==> config.mk <==
export PLATFORM = asap7
export DESIGN_NAME = glyph_blitter_flat
export DESIGN_NICKNAME = d
export VERILOG_FILES = /design/src/rtl/glyph_blitter_pkg.sv /design/src/rtl/glyph_blitter_if.sv /design/src/rtl/glyph_blitter_cmd_regs.sv /design/src/rtl/glyph_blitter.sv /design/src/flat_wrapper.sv
export SDC_FILE = /design/constraint.sdc
export NUM_CORES = 1
export LEC_CHECK = 0
export BUFFER_PORTS_ARGS = -buffer_cell BUFx2_ASAP7_75t_R
export CORE_ASPECT_RATIO = 0.6
export CORE_UTILIZATION = 55
export CORNER = BC
export CTS_CLUSTER_DIAMETER = 20
export CTS_CLUSTER_SIZE = 28
export DETAILED_ROUTE_END_ITERATION = 10
export HOLD_SLACK_MARGIN = 8.0
export PLACE_DENSITY = 0.81
export SYNTH_ARGS = -nofsm -noshare
export SYNTH_HDL_FRONTEND = slang
export SYNTH_SLANG_ARGS = --single-unit
==> constraint.sdc <==
# times in ps, capacitances in fF
create_clock -name clk -period 341 [get_ports clk]
set_input_delay 51.15 -clock clk [delete_from_list [all_inputs] [get_ports clk]]
set_output_delay 51.15 -clock clk [all_outputs]
set_load 1 [all_outputs]
==> src/rtl/glyph_blitter_pkg.sv <==
// Shared font geometry and pipeline bundle types for the glyph blitter.
// Font geometry is common to every font_rom user.
package glyph_blitter_pkg;

  localparam int GLYPH_W     = 32;
  localparam int GLYPH_ROWS  = 32;
  localparam int GLYPH_IDX_W = 3;
  localparam int FONT_AW     = 8;
  localparam int COL_W       = 5;

  typedef logic [GLYPH_IDX_W-1:0] glyph_t;

  typedef struct packed {
    logic             hit;
    logic [COL_W-1:0] col;
    logic             de;
    logic             hs;
    logic             vs;
  } st1_t;

  typedef struct packed {
    logic de;
    logic hs;
    logic vs;
  } sync_t;

  function automatic logic [FONT_AW-1:0] rom_addr(
    input glyph_t           g,
    input logic [COL_W-1:0] row
  );
    return {g, row};
  endfunction

endpackage

==> src/rtl/glyph_blitter_if.sv <==
// Host command channel: valid/ready update of glyph index, position and enable.
interface glyph_blitter_if #(
  parameter int X_W = 11,
  parameter int Y_W = 10
);
  import glyph_blitter_pkg::*;

  logic           cmd_valid;
  logic           cmd_ready;
  glyph_t         cmd_glyph;
  logic [X_W-1:0] cmd_x;
  logic [Y_W-1:0] cmd_y;
  logic           cmd_en;

  modport master (
    output cmd_valid, cmd_glyph, cmd_x, cmd_y, cmd_en,
    input  cmd_ready
  );

  modport slave (
    input  cmd_valid, cmd_glyph, cmd_x, cmd_y, cmd_en,
    output cmd_ready
  );

endinterface

==> src/rtl/glyph_blitter_cmd_regs.sv <==
// Shadow/active glyph registers; shadow is copied to active on the vsync
// edge into its active level so the drawn glyph never changes mid-frame.
module glyph_blitter_cmd_regs
  import glyph_blitter_pkg::*;
#(
  parameter int X_W    = 11,
  parameter int Y_W    = 10,
  parameter bit VS_POL = 1'b1
) (
  input  logic           clk,
  input  logic           reset,
  glyph_blitter_if.slave cmd,
  input  logic           i_vs,
  output logic           o_en,
  output glyph_t         o_glyph,
  output logic [X_W-1:0] o_x,
  output logic [Y_W-1:0] o_y,
  output logic           o_commit
);

  logic           r_vs_d;
  logic           r_pending;
  logic           r_sh_en;
  glyph_t         r_sh_glyph;
  logic [X_W-1:0] r_sh_x;
  logic [Y_W-1:0] r_sh_y;
  logic           r_act_en;
  glyph_t         r_act_glyph;
  logic [X_W-1:0] r_act_x;
  logic [Y_W-1:0] r_act_y;

  logic w_edge;
  logic w_accept;
  logic w_commit;

  assign w_edge   = (i_vs == VS_POL) && (r_vs_d != VS_POL);
  assign w_commit = w_edge & r_pending;
  assign w_accept = cmd.cmd_valid & ~r_pending;

  assign cmd.cmd_ready = ~r_pending;
  assign o_commit      = w_commit;
  assign o_en          = r_act_en;
  assign o_glyph       = r_act_glyph;
  assign o_x           = r_act_x;
  assign o_y           = r_act_y;

  // Edge detector resets to the active level: no spurious commit at release.
  always_ff @(posedge clk or posedge reset) begin
    if (reset) begin
      r_vs_d      <= VS_POL;
      r_pending   <= 1'b0;
      r_sh_en     <= 1'b0;
      r_sh_glyph  <= '0;
      r_sh_x      <= '0;
      r_sh_y      <= '0;
      r_act_en    <= 1'b0;
      r_act_glyph <= '0;
      r_act_x     <= '0;
      r_act_y     <= '0;
    end else begin
      r_vs_d <= i_vs;
      if (w_accept) begin
        r_sh_en    <= cmd.cmd_en;
        r_sh_glyph <= cmd.cmd_glyph;
        r_sh_x     <= cmd.cmd_x;
        r_sh_y     <= cmd.cmd_y;
        r_pending  <= 1'b1;
      end else if (w_commit) begin
        r_pending <= 1'b0;
      end
      if (w_commit) begin
        r_act_en    <= r_sh_en;
        r_act_glyph <= r_sh_glyph;
        r_act_x     <= r_sh_x;
        r_act_y     <= r_sh_y;
      end
    end
  end

endmodule

==> src/rtl/glyph_blitter.sv <==
// Pixel-path glyph overlay: coords -> font_rom address, row word -> pix_on,
// with de/hs/vs delayed to match the two-stage ROM pipeline.
module glyph_blitter
  import glyph_blitter_pkg::*;
#(
  parameter int X_W        = 11,
  parameter int Y_W        = 10,
  parameter int SCALE_LOG2 = 0,
  parameter bit VS_POL     = 1'b1
) (
  input  logic               clk,
  input  logic               reset,
  input  logic [X_W-1:0]     px_in,
  input  logic [Y_W-1:0]     py_in,
  input  logic               de_in,
  input  logic               hs_in,
  input  logic               vs_in,
  glyph_blitter_if.slave     cmd,
  output logic [FONT_AW-1:0] rom_ad,
  output logic               rom_ce,
  output logic               rom_oce,
  output logic               rom_reset,
  input  logic [31:0]        rom_dout,
  output logic               pix_on,
  output logic               de_out,
  output logic               hs_out,
  output logic               vs_out,
  output logic               commit
);

  localparam int BOX = GLYPH_W << SCALE_LOG2;
  localparam logic [X_W:0] BOX_X = (X_W+1)'(BOX);
  localparam logic [Y_W:0] BOX_Y = (Y_W+1)'(BOX);

  logic           w_act_en;
  glyph_t         w_act_glyph;
  logic [X_W-1:0] w_act_x;
  logic [Y_W-1:0] w_act_y;
  logic [X_W:0]   w_dx;
  logic [Y_W:0]   w_dy;
  logic           w_hit0;

  st1_t  r_s1;
  sync_t r_s2;
  logic  r_pix;

  glyph_blitter_cmd_regs #(
    .X_W    (X_W),
    .Y_W    (Y_W),
    .VS_POL (VS_POL)
  ) u_regs (
    .clk      (clk),
    .reset    (reset),
    .cmd      (cmd),
    .i_vs     (vs_in),
    .o_en     (w_act_en),
    .o_glyph  (w_act_glyph),
    .o_x      (w_act_x),
    .o_y      (w_act_y),
    .o_commit (commit)
  );

  // Extra borrow bit: left/above the box, or past the coordinate wrap, misses.
  assign w_dx = {1'b0, px_in} - {1'b0, w_act_x};
  assign w_dy = {1'b0, py_in} - {1'b0, w_act_y};

  assign w_hit0 = w_act_en & de_in & (w_dx < BOX_X) & (w_dy < BOX_Y);

  assign rom_ad    = rom_addr(w_act_glyph, w_dy[SCALE_LOG2 +: COL_W]);
  assign rom_ce    = 1'b1;
  assign rom_oce   = 1'b1;
  assign rom_reset = reset;

  always_ff @(posedge clk or posedge reset) begin
    if (reset) begin
      r_s1 <= '0;
    end else begin
      r_s1.hit <= w_hit0;
      r_s1.col <= w_dx[SCALE_LOG2 +: COL_W];
      r_s1.de  <= de_in;
      r_s1.hs  <= hs_in;
      r_s1.vs  <= vs_in;
    end
  end

  // Bit 31 of the row word is the leftmost pixel.
  always_ff @(posedge clk or posedge reset) begin
    if (reset) begin
      r_pix <= 1'b0;
      r_s2  <= '0;
    end else begin
      r_pix   <= r_s1.hit & rom_dout[5'(GLYPH_W-1) - r_s1.col];
      r_s2.de <= r_s1.de;
      r_s2.hs <= r_s1.hs;
      r_s2.vs <= r_s1.vs;
    end
  end

  assign pix_on = r_pix;
  assign de_out = r_s2.de;
  assign hs_out = r_s2.hs;
  assign vs_out = r_s2.vs;

endmodule

==> src/flat_wrapper.sv <==
// flat-port wrapper written by rule: the top's interface ports become plain ports
module glyph_blitter_flat import glyph_blitter_pkg::*;
#(
  parameter int X_W        = 11,
  parameter int Y_W        = 10,
  parameter int SCALE_LOG2 = 0,
  parameter bit VS_POL     = 1'b1
)
  (clk, reset, px_in, py_in, de_in, hs_in, vs_in, rom_ad, rom_ce, rom_oce, rom_reset, rom_dout, pix_on, de_out, hs_out, vs_out, commit, cmd_cmd_valid, cmd_cmd_glyph, cmd_cmd_x, cmd_cmd_y, cmd_cmd_en, cmd_cmd_ready);
  glyph_blitter_if #(.X_W(X_W), .Y_W(Y_W)) cmd_i ();
  input  logic clk;
  input  logic reset;
  input  logic [X_W-1:0] px_in;
  input  logic [Y_W-1:0] py_in;
  input  logic de_in;
  input  logic hs_in;
  input  logic vs_in;
  output logic [FONT_AW-1:0] rom_ad;
  output logic rom_ce;
  output logic rom_oce;
  output logic rom_reset;
  input  logic [31:0] rom_dout;
  output logic pix_on;
  output logic de_out;
  output logic hs_out;
  output logic vs_out;
  output logic commit;
  input wire logic [$bits(cmd_i.cmd_valid)-1:0] cmd_cmd_valid;
  input wire logic [$bits(cmd_i.cmd_glyph)-1:0] cmd_cmd_glyph;
  input wire logic [$bits(cmd_i.cmd_x)-1:0] cmd_cmd_x;
  input wire logic [$bits(cmd_i.cmd_y)-1:0] cmd_cmd_y;
  input wire logic [$bits(cmd_i.cmd_en)-1:0] cmd_cmd_en;
  output wire logic [$bits(cmd_i.cmd_ready)-1:0] cmd_cmd_ready;
  assign cmd_i.cmd_valid = cmd_cmd_valid;
  assign cmd_i.cmd_glyph = cmd_cmd_glyph;
  assign cmd_i.cmd_x = cmd_cmd_x;
  assign cmd_i.cmd_y = cmd_cmd_y;
  assign cmd_i.cmd_en = cmd_cmd_en;
  assign cmd_cmd_ready = cmd_i.cmd_ready;
  glyph_blitter #(.X_W(X_W), .Y_W(Y_W), .SCALE_LOG2(SCALE_LOG2), .VS_POL(VS_POL)) u_core (.clk(clk), .reset(reset), .px_in(px_in), .py_in(py_in), .de_in(de_in), .hs_in(hs_in), .vs_in(vs_in), .cmd(cmd_i), .rom_ad(rom_ad), .rom_ce(rom_ce), .rom_oce(rom_oce), .rom_reset(rom_reset), .rom_dout(rom_dout), .pix_on(pix_on), .de_out(de_out), .hs_out(hs_out), .vs_out(vs_out), .commit(commit));
endmodule
# == After elaboration in Yosys (flattened, before gate mapping) ==
# Index checks and enable logic that the tools add are counted.
# word_totals
mem_bits_ro,0
n_memories,0
in_bits,84
latch_bits,0
ramBits,0
wordCells,39
reg_bits,65
# op_classes
n_reduce_logical,2
n_mux,4
add_sub_neg,3
shift,0
eq_ne,0
multipliers,0
div,0
order_cmp,3
bitwise,8
# ops
op,n
"less-than comparator 12 x 6 -> 1 bit, second input constant",1
subtractor 11 x 11 -> 12 bit,1
"less-than comparator 11 x 6 -> 1 bit, second input constant",1
subtractor 10 x 10 -> 11 bit,1
bitwise AND 1 bit,6
"less-than comparator 5 x 6 -> 1 bit, second input constant",1
binary-select mux 1 bit (select 5 bit),1
"subtractor 5 bit, first input constant",1
2-to-1 mux 1 bit,3
inverter 1 bit,2
nonzero test 2 bit,1
logical AND 1 bit,1

# == Longest topological paths before layout ==
# Gate-level depths: netlist of run 1.
# depth
word_depth,5
ltp_mapped,9
ltp_nobuf,9

# == Cells and area by module ==
# Synthesis of run 1 repeated with hierarchy kept, for this count alone.
# unflattened
hier_cells,435
area_unflattened_um2,60.799
# by_module_without_submodules
module,area_per_inst_um2,cells_each,instances
glyph_blitter_cmd_regs,33.388,199,1
glyph_blitter,27.410,236,1

# == Worst setup path before layout of run 1 ==
# Ideal clock, no wire load.
# synth_path
path_type,reg2reg
from,"register u_core.u_regs.r_act_y[0], in the netlist u_core.u_regs.o_y[0]"
to,register u_core.r_s1[8] in the netlist's numbering
path_buffers,0
stages_incl_launch_ff,10
arrival_time_ps,234.6
path_slack_ps,91.4
setup_time_ps,14.9
path_cell_list,DFFASRHQNx1 -> NOR2x1 -> FAx1 -> AO21x1 -> AOI22x1 -> OAI22x1 -> XOR2x2 -> AND5x2 -> AND4x1 -> AND5x2
# synth_between
elab_chain_cells,3
# synth_rtl
element,line,source
"start, declared",glyph_blitter_cmd_regs.sv:30,logic [Y_W-1:0] r_act_y;
"start signal, assigned",glyph_blitter_cmd_regs.sv:75,r_act_y <= r_sh_y;
subtractor 10 x 10 -> 11 bit,glyph_blitter.sv:65,"assign w_dy = {1'b0, py_in} - {1'b0, w_act_y};"
less-than comparator 11 x 6 -> 1 bit,glyph_blitter.sv:67,assign w_hit0 = w_act_en & de_in & (w_dx < BOX_X) & (w_dy < BOX_Y);
bitwise AND 1 bit,glyph_blitter.sv:67,
named net u_core.w_hit0,glyph_blitter.sv:41,logic w_hit0;
"end, declared",glyph_blitter.sv:43,st1_t r_s1;
# The timed path passes the listed nets, and every way through them passes these cells.
# A chain may end at the register's enable or synchronous reset.

# == Worst setup path in the final report of run 1 ==
# layout_path
from,"register u_core.u_regs.r_act_y[1], in the netlist u_core.u_regs.o_y[1]"
to,output port rom_ad[4]
# layout_between
elab_chain_cells,1
# layout_rtl
element,line,source
subtractor 10 x 10 -> 11 bit,glyph_blitter.sv:65,
"end, declared",flat_wrapper.sv:18,output logic [FONT_AW-1:0] rom_ad;
# Every way passes these cells.

==> summary.md, run 1 <==
| Metric | Value |
|---|---|
| Status | finished, final reports clean |
| Final design utilization | 69.3% |
| Max Buffers Root-to-Sink | 2 |
| Die area | 157 sq um |
| Mean post-synth cell area | 0.147 sq um |
| Vias per cell | 6.93 |
| Commonest cells after routing, fill and taps aside | 101 x BUFx2, 67 x TIEHIx1, 65 x DFFASRHQNx1 |
| Critical path origin | u_core.u_regs.o_y[1] |
| Design Area, Final | 72.9 sq um |
| Storage element area | 24.6 sq um |
| Final period utilization | 80.1% |
| First-pass GRT wire length | 1880 um |
| Endpoint type of the worst setup path | output port |
| Max Fanout on Critical Path | 3 |
| GRT overflow | 0 |
| Largest net degree at the start of global routing | 46 |
| Max-Cap Viols | 0 |
| Total CTS buffers | 9 |
| IO Port Bufs | 98 |
| Top Ports | 101 |
| Fillers | 551 |
| Post-DR wirelength/cell | 1.82 um |
| Vias in the first global route | 4,055 |
| Drt pass-1 iters | 3 |
| Depth of the CTS H-tree | 3 |
| Post-CTS Setup Bufs | 0 |
| Slew margin rel. | 50.9% |
| Clk_skew | 3.86 ps |
| Sequential share of the synthesized area | 40.9% |
| Total core area | 105 sq um |
| Worst VDD drop | 0.00415 V |
| Gr usage total | 9.29% |
| Library cells used by synthesis | 35 |
| Multi-input gate area | 31.8 sq um |
| Leakage Power | 0.0397 uW |
| CTS tree | built |
| Post-DP Area | 70.4 sq um |
| Share of cells above drive strength 1 | 45.4% |
| Worst skew pair latency | 47 ps |
| CTS root buffer | BUFx4 |
| DRT iter0 DRCs | 124 |
| Final setup viols | 0 |
| Synth Cell Area | 60.3 sq um |
| Vias | 4,387 |
| WS Path Type | flip-flop to output port |
| Dpl hpwl | 906 um |
| Post-Synthesis Cells | 409 |
| Yosys reg bits | 65 |
| Worst setup endpoint | rom_ad[4] |
| Remaining DRCs | 0 |
| Die width | 15.5 um |
| Reg2reg setup slack | 77 ps |
| Row cnt | 29 |
| Worst reg2reg path depth | 9 |
| Arrival time worst endpoint | 222 ps |
| Final hold viol count | 0 |
| Final Max Slew Viols | 0 |
| # diodes | 0 |
| Critical Path RT | 290 ps |
| Most common cell after layout, fill and taps aside | BUFx2 |
| Power Dens Cells | 17,600 mW/mm^2 |
| RSZ-0062 raised after global routing | no |
| Synth Flop Type | DFFASRHQNx1 |
| Min Hold Slack | 13.5 ps |
| Area Overhead vs Synth | 21.0% |
| Worst setup SP type | flip-flop |
| Worst-path clk slew | 17 ps |
| Critical R2R Capture | u_core.r_s1[8] |
| Fin nets | 656 |
| TNS Setup | 0 ps |
| Clk sinks | 65 |
| Initial core utilization | 57.3% |
| Ys Warns | 1 |
| Final ANT Viol Nets | 0 |
| Final WS setup | 67.7 ps |
| FFs w/ async S/R, synth | 100% |
| Worst-margin pin slew | 157 ps |
| Min-Delay Path Class | input port to flip-flop |
| Die Ht | 10.1 um |
| DRT Wirelength | 1150 um |
| Fmax | 3660 MHz |
| Worst R2R Start | u_core.u_regs.o_x[0] |
| Routability-driven placement congestion ratio | 0.547 |
| Final Critical Period | 273 ps |
| Worst slack, placed | 73.5 ps |
critical path, stage by stage, from the launching register on:
cell	delay, ps
DFFASRHQNx1	52
INVx1	20
FAx1	23
AO21x1	21
AOI22x1	17
XOR2x2	30
BUFx2	13
metal layers:
layer	vias to the layer above	global-route usage, %	wire length [um]
M1	1632	-	-
M2	2385	22.9	465
M3	308	15.8	484
M4	62	3.68	135
M5	0	3.61	65
M6	0	0	0
M7	-	0	0
repair_timing:
action                                 in CTS  in global routing
hold buffers                                3                  0
gates resized for setup                     0                  0
endpoints found under the hold margin       4                  0
Yosys cell counts, types with 6 or more instances:
library cell   n  area (sq um)
NAND2x1       52          4.55
XNOR2x2       16          2.57
OA211x2       28          3.27
NOR2x1         6         0.525
OR3x1         12          1.05
AO21x1        16          1.40
AOI21x1       23          2.68
AND2x2        29          2.54
XOR2x2        12          1.92
DFFASRHQNx1   65          24.6
INVx1         38          1.66
OA21x2        35          3.57
BUFx2         16          1.17
through the flow:
step	power (uW)	instances
detailed placement	1040	614
CTS	1280	633
finish	1280	633
global route	1320	633
floorplan	966	475
global placement	1030	614
state kept, by name, indices dropped and copies added, names as in the netlist:
name                      count
u_core.de_out                 1
u_core.hs_out                 1
u_core.pix_on                 1
u_core.r_s1                   9
u_core.u_regs.o_en            1
u_core.u_regs.o_glyph         3
u_core.u_regs.o_x            11
u_core.u_regs.o_y            10
u_core.u_regs.r_pending       1
u_core.u_regs.r_sh_en         1
u_core.u_regs.r_sh_glyph      3
u_core.u_regs.r_sh_x         11
u_core.u_regs.r_sh_y         10
u_core.u_regs.r_vs_d          1
u_core.vs_out                 1
worst min path at each step:
stage | depth (start not counted) | start | endpoint | slack, ps
floorplan | 1 | u_core.r_s1[2] | u_core.de_out | 31
global placement | 1 | u_core.r_s1[1] | u_core.hs_out | 31
CTS | 2 | hs_in | u_core.r_s1[1] | 12
detailed placement | 1 | u_core.r_s1[0] | u_core.vs_out | 31
finish | 2 | hs_in | u_core.r_s1[1] | 13
global route | 2 | hs_in | u_core.r_s1[1] | 10
report_power, final:
| group | switching (uW) | total [uW] | internal [uW] | leakage (uW) |
|---|---|---|---|---|
| logic | 245 | 577 | 332 | 0.0300 |
| clock network | 112 | 248 | 136 | 0.00170 |
| registers | 90.4 | 458 | 367 | 0.00798 |
| total | 447 | 1280 | 836 | 0.0397 |
cell families after synthesis:
family	Yosys count	share of synthesized area [%]
buffers and inverters	61	6.24
adders and majority gates	6	1.55
xor gates and xnor gates	33	8.90
other	1	0.0726
and+or+nand+nor	117	18.4
DFF	65	40.9
AOI/OAI and AO/OA	126	24.0
area by class of cell:
class	count	share of cell area (%)
timing repair buffer	107	10.8
clock inverter	3	0.720
multi-input combinational	282	43.7
inverter	38	2.30
sequential	65	33.8
tie	67	4.02
clock buffer	13	2.38
tap	58	2.32
(Power assumes the default switching activity.)
==> inputs of run 2 (changes only) <==
Clock period 341 ps to 270 ps, I/O delays scaled along.
==> summary.md, run 2 (same netlist as run 1, synthesis figures left out) <==
| Metric | Value |
|---|---|
| Die area | 157 sq um |
| Status | finished, final reports clean |
| Final Non-Filler Cells | 667 |
| DRT Wirelength | 1180 um |
| Worst skew pair latency | 47 ps |
| Top Ports | 101 |
| Critical R2R Capture | u_core.r_s1[8] |
| Fmax | 3910 MHz |
| # diodes | 0 |
| Min-Delay Path Class | input port to asynchronous set/reset pin |
| DRT iter0 DRCs | 111 |
| Storage element area | 24.6 sq um |
| Worst setup SP type | flip-flop |
| First-pass GRT wire length | 1950 um |
| Total core area | 105 sq um |
| Vias in the first global route | 4,206 |
| CP Cell Sequence | INVx1 -> FAx1 -> AO21x1 -> AO211x2 -> AND2x2 -> XNOR2x2 -> AND5x2 -> AND4x1 -> AND5x2 |
| IO Port Bufs | 98 |
| Multi-input gate area | 31.8 sq um |
| Fin nets | 690 |
| Max Fanout on Critical Path | 3 |
| Largest net degree at the start of global routing | 66 |
| CP dominant cell by count | AND5x2 |
| Max-Cap Viols | 0 |
| GRT overflow | 0 |
| Area Overhead vs Synth | 25.2% |
| Worst-margin pin slew | 99.0 ps |
| Row cnt | 29 |
| Final ANT Viol Nets | 0 |
| Total CTS buffers | 9 |
| Max Buffers Root-to-Sink | 2 |
| Initial core utilization | 57.3% |
| RSZ-0062 raised after global routing | no |
| Clk_skew | 3.26 ps |
| Vias | 4,441 |
| Reg2reg setup slack | 14 ps |
| Final setup viols | 0 |
| TNS Setup | 0 ps |
| Final hold viol count | 0 |
| Worst VDD drop | 0.00553 V |
| Post-DR wirelength/cell | 1.77 um |
| Fillers | 535 |
| Die width | 15.5 um |
| Clk sinks | 65 |
| Share of cells above drive strength 1 | 48.4% |
| Arrival time worst endpoint | 288 ps |
| Gr usage total | 9.61% |
| Vias per cell | 6.66 |
| Drt pass-1 iters | 4 |
| Endpoint type of the worst setup path | flip-flop |
| Most common cell after layout, fill and taps aside | BUFx2 |
| Final period utilization | 94.7% |
| WS Path Type | flip-flop to flip-flop |
| Cts hold-fix bufs | 32 |
| CTS root buffer | BUFx4 |
| Crit path max-delay cell type | DFFASRHQNx1 |
| Remaining DRCs | 0 |
| Final Critical Period | 256 ps |
| Final Max Slew Viols | 0 |
| Commonest cells after routing, fill and taps aside | 131 x BUFx2, 67 x TIEHIx1, 65 x DFFASRHQNx1 |
| Post_cts resized | 0 |
| Post-CTS Setup Bufs | 0 |
| Worst-path clk slew | 19 ps |
| Routability-driven placement congestion ratio | 0.576 |
| Depth of the CTS H-tree | 3 |
| Slew margin rel. | 69.1% |
| Power Dens Cells | 21,300 mW/mm^2 |
| Critical Path RT | 303 ps |
| CTS tree | built |
| Leakage Power | 0.0410 uW |
| Largest stage delay, worst path | 46 ps |
| Worst reg2reg path depth | 9 |
| Dpl hpwl | 898 um |
| Placed insts | 619 |
| Die Ht | 10.1 um |
| Worst R2R Start | u_core.u_regs.o_x[1] |
[run 2: cell type report]
type,count,share of cell area (%)
tap,58,2.24
clock inverter,5,1.28
multi-input combinational,282,42.2
timing repair buffer,141,13.9
clock buffer,11,1.62
sequential,65,32.7
inverter,38,2.22
tie,67,3.88
[run 2: worst max-delay path, delay by kind of cell, from the launching register on]
kind / cells / cell delay [ps]
AOI/OAI and AO/OA: 2 / 43
xor gates and xnor gates: 1 / 21
adders and majority gates: 1 / 26
buffers and inverters: 1 / 16
DFF: 1 / 46
and+or+nand+nor: 4 / 88
[run 2: metrics by stage]
stage | total power (uW) | hold WS (ps) | util (%) | area [sq um] | worst slack (ps)
global route | 1660 | 9.12 | 71.7 | 75.5 | 7.62
detailed placement | 1320 | 31.6 | 67.4 | 70.9 | 13.4
floorplan | 1220 | 30.5 | - | 63.2 | 20.4
CTS | 1610 | 10.1 | 71.7 | 75.5 | 14.7
global placement | 1310 | 31.0 | 67.4 | 70.9 | 17.1
finish | 1600 | 11.7 | 71.7 | 75.5 | 14.3
[run 2: metal layers]
metal / vias up / track usage (%) / wire length [um]
M4: 67 / 3.28 / 144
M7: - / 0 / 0
M5: 0 / 3.78 / 66
M6: 0 / 0 / 0
M2: 2372 / 23.2 / 466
M1: 1701 / - / -
M3: 301 / 17.1 / 504
[run 2: worst max-delay path by stage]
stage	start	end	cells past startpoint
finish	u_core.u_regs.o_x[1]	u_core.r_s1[8]	9
global route	u_core.u_regs.o_x[1]	u_core.r_s1[8]	9
CTS	u_core.u_regs.o_x[1]	u_core.r_s1[8]	9
detailed placement	py_in[0]	u_core.r_s1[8]	10
global placement	px_in[0]	u_core.r_s1[8]	10
floorplan	u_core.u_regs.o_y[0]	u_core.r_s1[8]	9
[run 2: power by group]
group	internal (uW)	switching (uW)	leakage (uW)
clock network	125	155	0.00139
logic	436	321	0.0316
registers	463	104	0.00798
total	1020	580	0.0410
==> inputs of run 3 (changes only) <==
Settings changed: CORE_ASPECT_RATIO 0.6 to 0.75.
==> summary.md, run 3 (same netlist as run 1, synthesis figures left out) <==
| Metric | Value |
|---|---|
| Status | finished, final reports clean |
| Max Fanout on Critical Path | 3 |
| Die area | 156 sq um |
| Worst VDD drop | 0.00617 V |
| Final Critical Period | 252 ps |
| Worst setup SP type | flip-flop |
| Critical R2R Capture | u_core.r_s1[8] |
| Sw frac | 34.5% |
| Power Dens Cells | 21,100 mW/mm^2 |
| Final setup viols | 0 |
| Power Total | 1590 uW |
| Clk_skew | 2.25 ps |
| Die width | 14.1 um |
| Final period utilization | 93.3% |
| Post-DR wirelength/cell | 1.68 um |
| Final WS setup | 18.1 ps |
| Placed insts | 627 |
| Multi-input gate area | 31.8 sq um |
| Vias in the first global route | 4,129 |
| Power share of the sequential group | 35.7% |
| Design Area, Final | 75.2 sq um |
| DRT Wirelength | 1140 um |
| Power Internal | 1040 uW |
| CTS root buffer | BUFx4 |
| Slew margin rel. | 75.9% |
| First-pass GRT wire length | 1860 um |
| Fillers | 539 |
| Reg2reg setup slack | 19 ps |
| Vias | 4,392 |
| Worst slack, placed | 15.7 ps |
| Max-Cap Viols | 0 |
| Arrival time worst endpoint | 211 ps |
| Die Ht | 11.1 um |
| Final Max Slew Viols | 0 |
| Fmax | 3970 MHz |
| Dpl hpwl | 870 um |
| Top Ports | 101 |
| Storage element area | 24.6 sq um |
| Fin nets | 690 |
| Clk pwr share | 16.6% |
| Share of cells above drive strength 1 | 48.4% |
| Final Non-Filler Cells | 674 |
| Final hold viol count | 0 |
| Most common cell after layout, fill and taps aside | BUFx2 |
| Post_cts resized | 0 |
| Vias per cell | 6.52 |
| Leakage Power | 0.0409 uW |
| Gr usage total | 9.12% |
| Area Overhead vs Synth | 24.7% |
| Largest net degree at the start of global routing | 51 |
| Routability-driven placement congestion ratio | 0.587 |
| Worst-margin pin slew | 77.2 ps |
| Worst skew pair latency | 45 ps |
| Post-CTS Setup Bufs | 0 |
| # diodes | 0 |
| Worst-path clk slew | 15 ps |
| Post-DP Area | 71.2 sq um |
| Total core area | 107 sq um |
| Worst R2R Start | u_core.u_regs.o_x[1] |
| Commonest cells after routing, fill and taps aside | 131 x BUFx2, 67 x TIEHIx1, 65 x DFFASRHQNx1 |
| DRT iter0 DRCs | 105 |
| Depth of the CTS H-tree | 3 |
| Min-Delay Path Class | input port to asynchronous set/reset pin |
| Final ANT Viol Nets | 0 |
| IO Port Bufs | 98 |
| Row cnt | 33 |
| Max Buffers Root-to-Sink | 2 |
| Net switching power | 548 uW |
| Critical Path RT | 230 ps |
| Worst reg2reg path depth | 9 |
| WS Path Type | flip-flop to output port |
| Endpoint type of the worst setup path | output port |
| GRT overflow | 0 |
| Total CTS buffers | 9 |
| Clk sinks | 65 |
| CTS tree | built |
| RSZ-0062 raised after global routing | no |
| Drt pass-1 iters | 3 |
| Comb power frac | 47.7% |
| Initial core utilization | 56.2% |
| Remaining DRCs | 0 |
| TNS Setup | 0 ps |
==> run 3: cell count changes in the layout (fill, tap and decap cells not counted), sizes merged <==
cell | before | now
INV | 41 | 40
BUF | 152 | 154
CKINVDC | 2 | 0
==> run 3: through the flow <==
stage	hold slack, ps	util, %
floorplan	30.5	-
CTS	8.01	69.8
global placement	31.2	66.3
global route	8.98	70.1
finish	9.96	70.1
detailed placement	31.4	66.3
==> run 3: area by class of cell <==
| type | count | share of cell area, % |
|---|---|---|
| multi-input cells | 282 | 42.3 |
| flip-flops and latches | 65 | 32.8 |
| repair buffers | 141 | 14.0 |
| tie cells | 67 | 3.90 |
| well taps | 66 | 2.56 |
| inverters | 38 | 2.23 |
| clock buffers | 13 | 2.02 |
| clock inverters | 2 | 0.194 |
==> run 3: power groups by stage <==
stage	sequential [uW]	combinational (uW)	clock (uW)
after global routing	572	789	275
after global placement	572	737	0
final	566	757	262
after CTS	566	755	265
after floorplan	557	663	0
after detailed placement	574	744	0
==> run 3: metal layers <==
layer / GRT usage [%] / up-vias / wire [um]
M1: - / 1702 / -
M2: 20.2 / 2357 / 402
M3: 18.0 / 260 / 553
M4: 3.29 / 73 / 124
M5: 3.45 / 0 / 55
M6: 0 / 0 / 0
M7: 0 / - / 0
==> run 3: worst max-delay path: stages, from the launching register on <==
cell and delay, ps:
DFFASRHQNx1 44, INVx1 17, FAx1 22, AO21x1 21
AOI22x1 17, XOR2x2 31, BUFx2 13
==> run 3: worst max path at each step <==
stage,slack (ps),cells past startpoint,end,from
3_3_place_gp,18,10,u_core.r_s1[8],py_in[0]
4_1_cts,17,6,rom_ad[4],u_core.u_regs.o_y[1]
6_report,18,6,rom_ad[4],u_core.u_regs.o_y[1]
2_1_floorplan,20,9,u_core.r_s1[8],u_core.u_regs.o_y[0]
3_5_place_dp,16,10,u_core.r_s1[8],py_in[0]
5_1_grt,8,6,rom_ad[4],u_core.u_regs.o_y[1]
==> run 3: timing repair <==
action	4_1_cts	5_1_grt
hold endpoints to repair	26	4
hold buffers	28	4
endpoints found under the setup margin	0	0
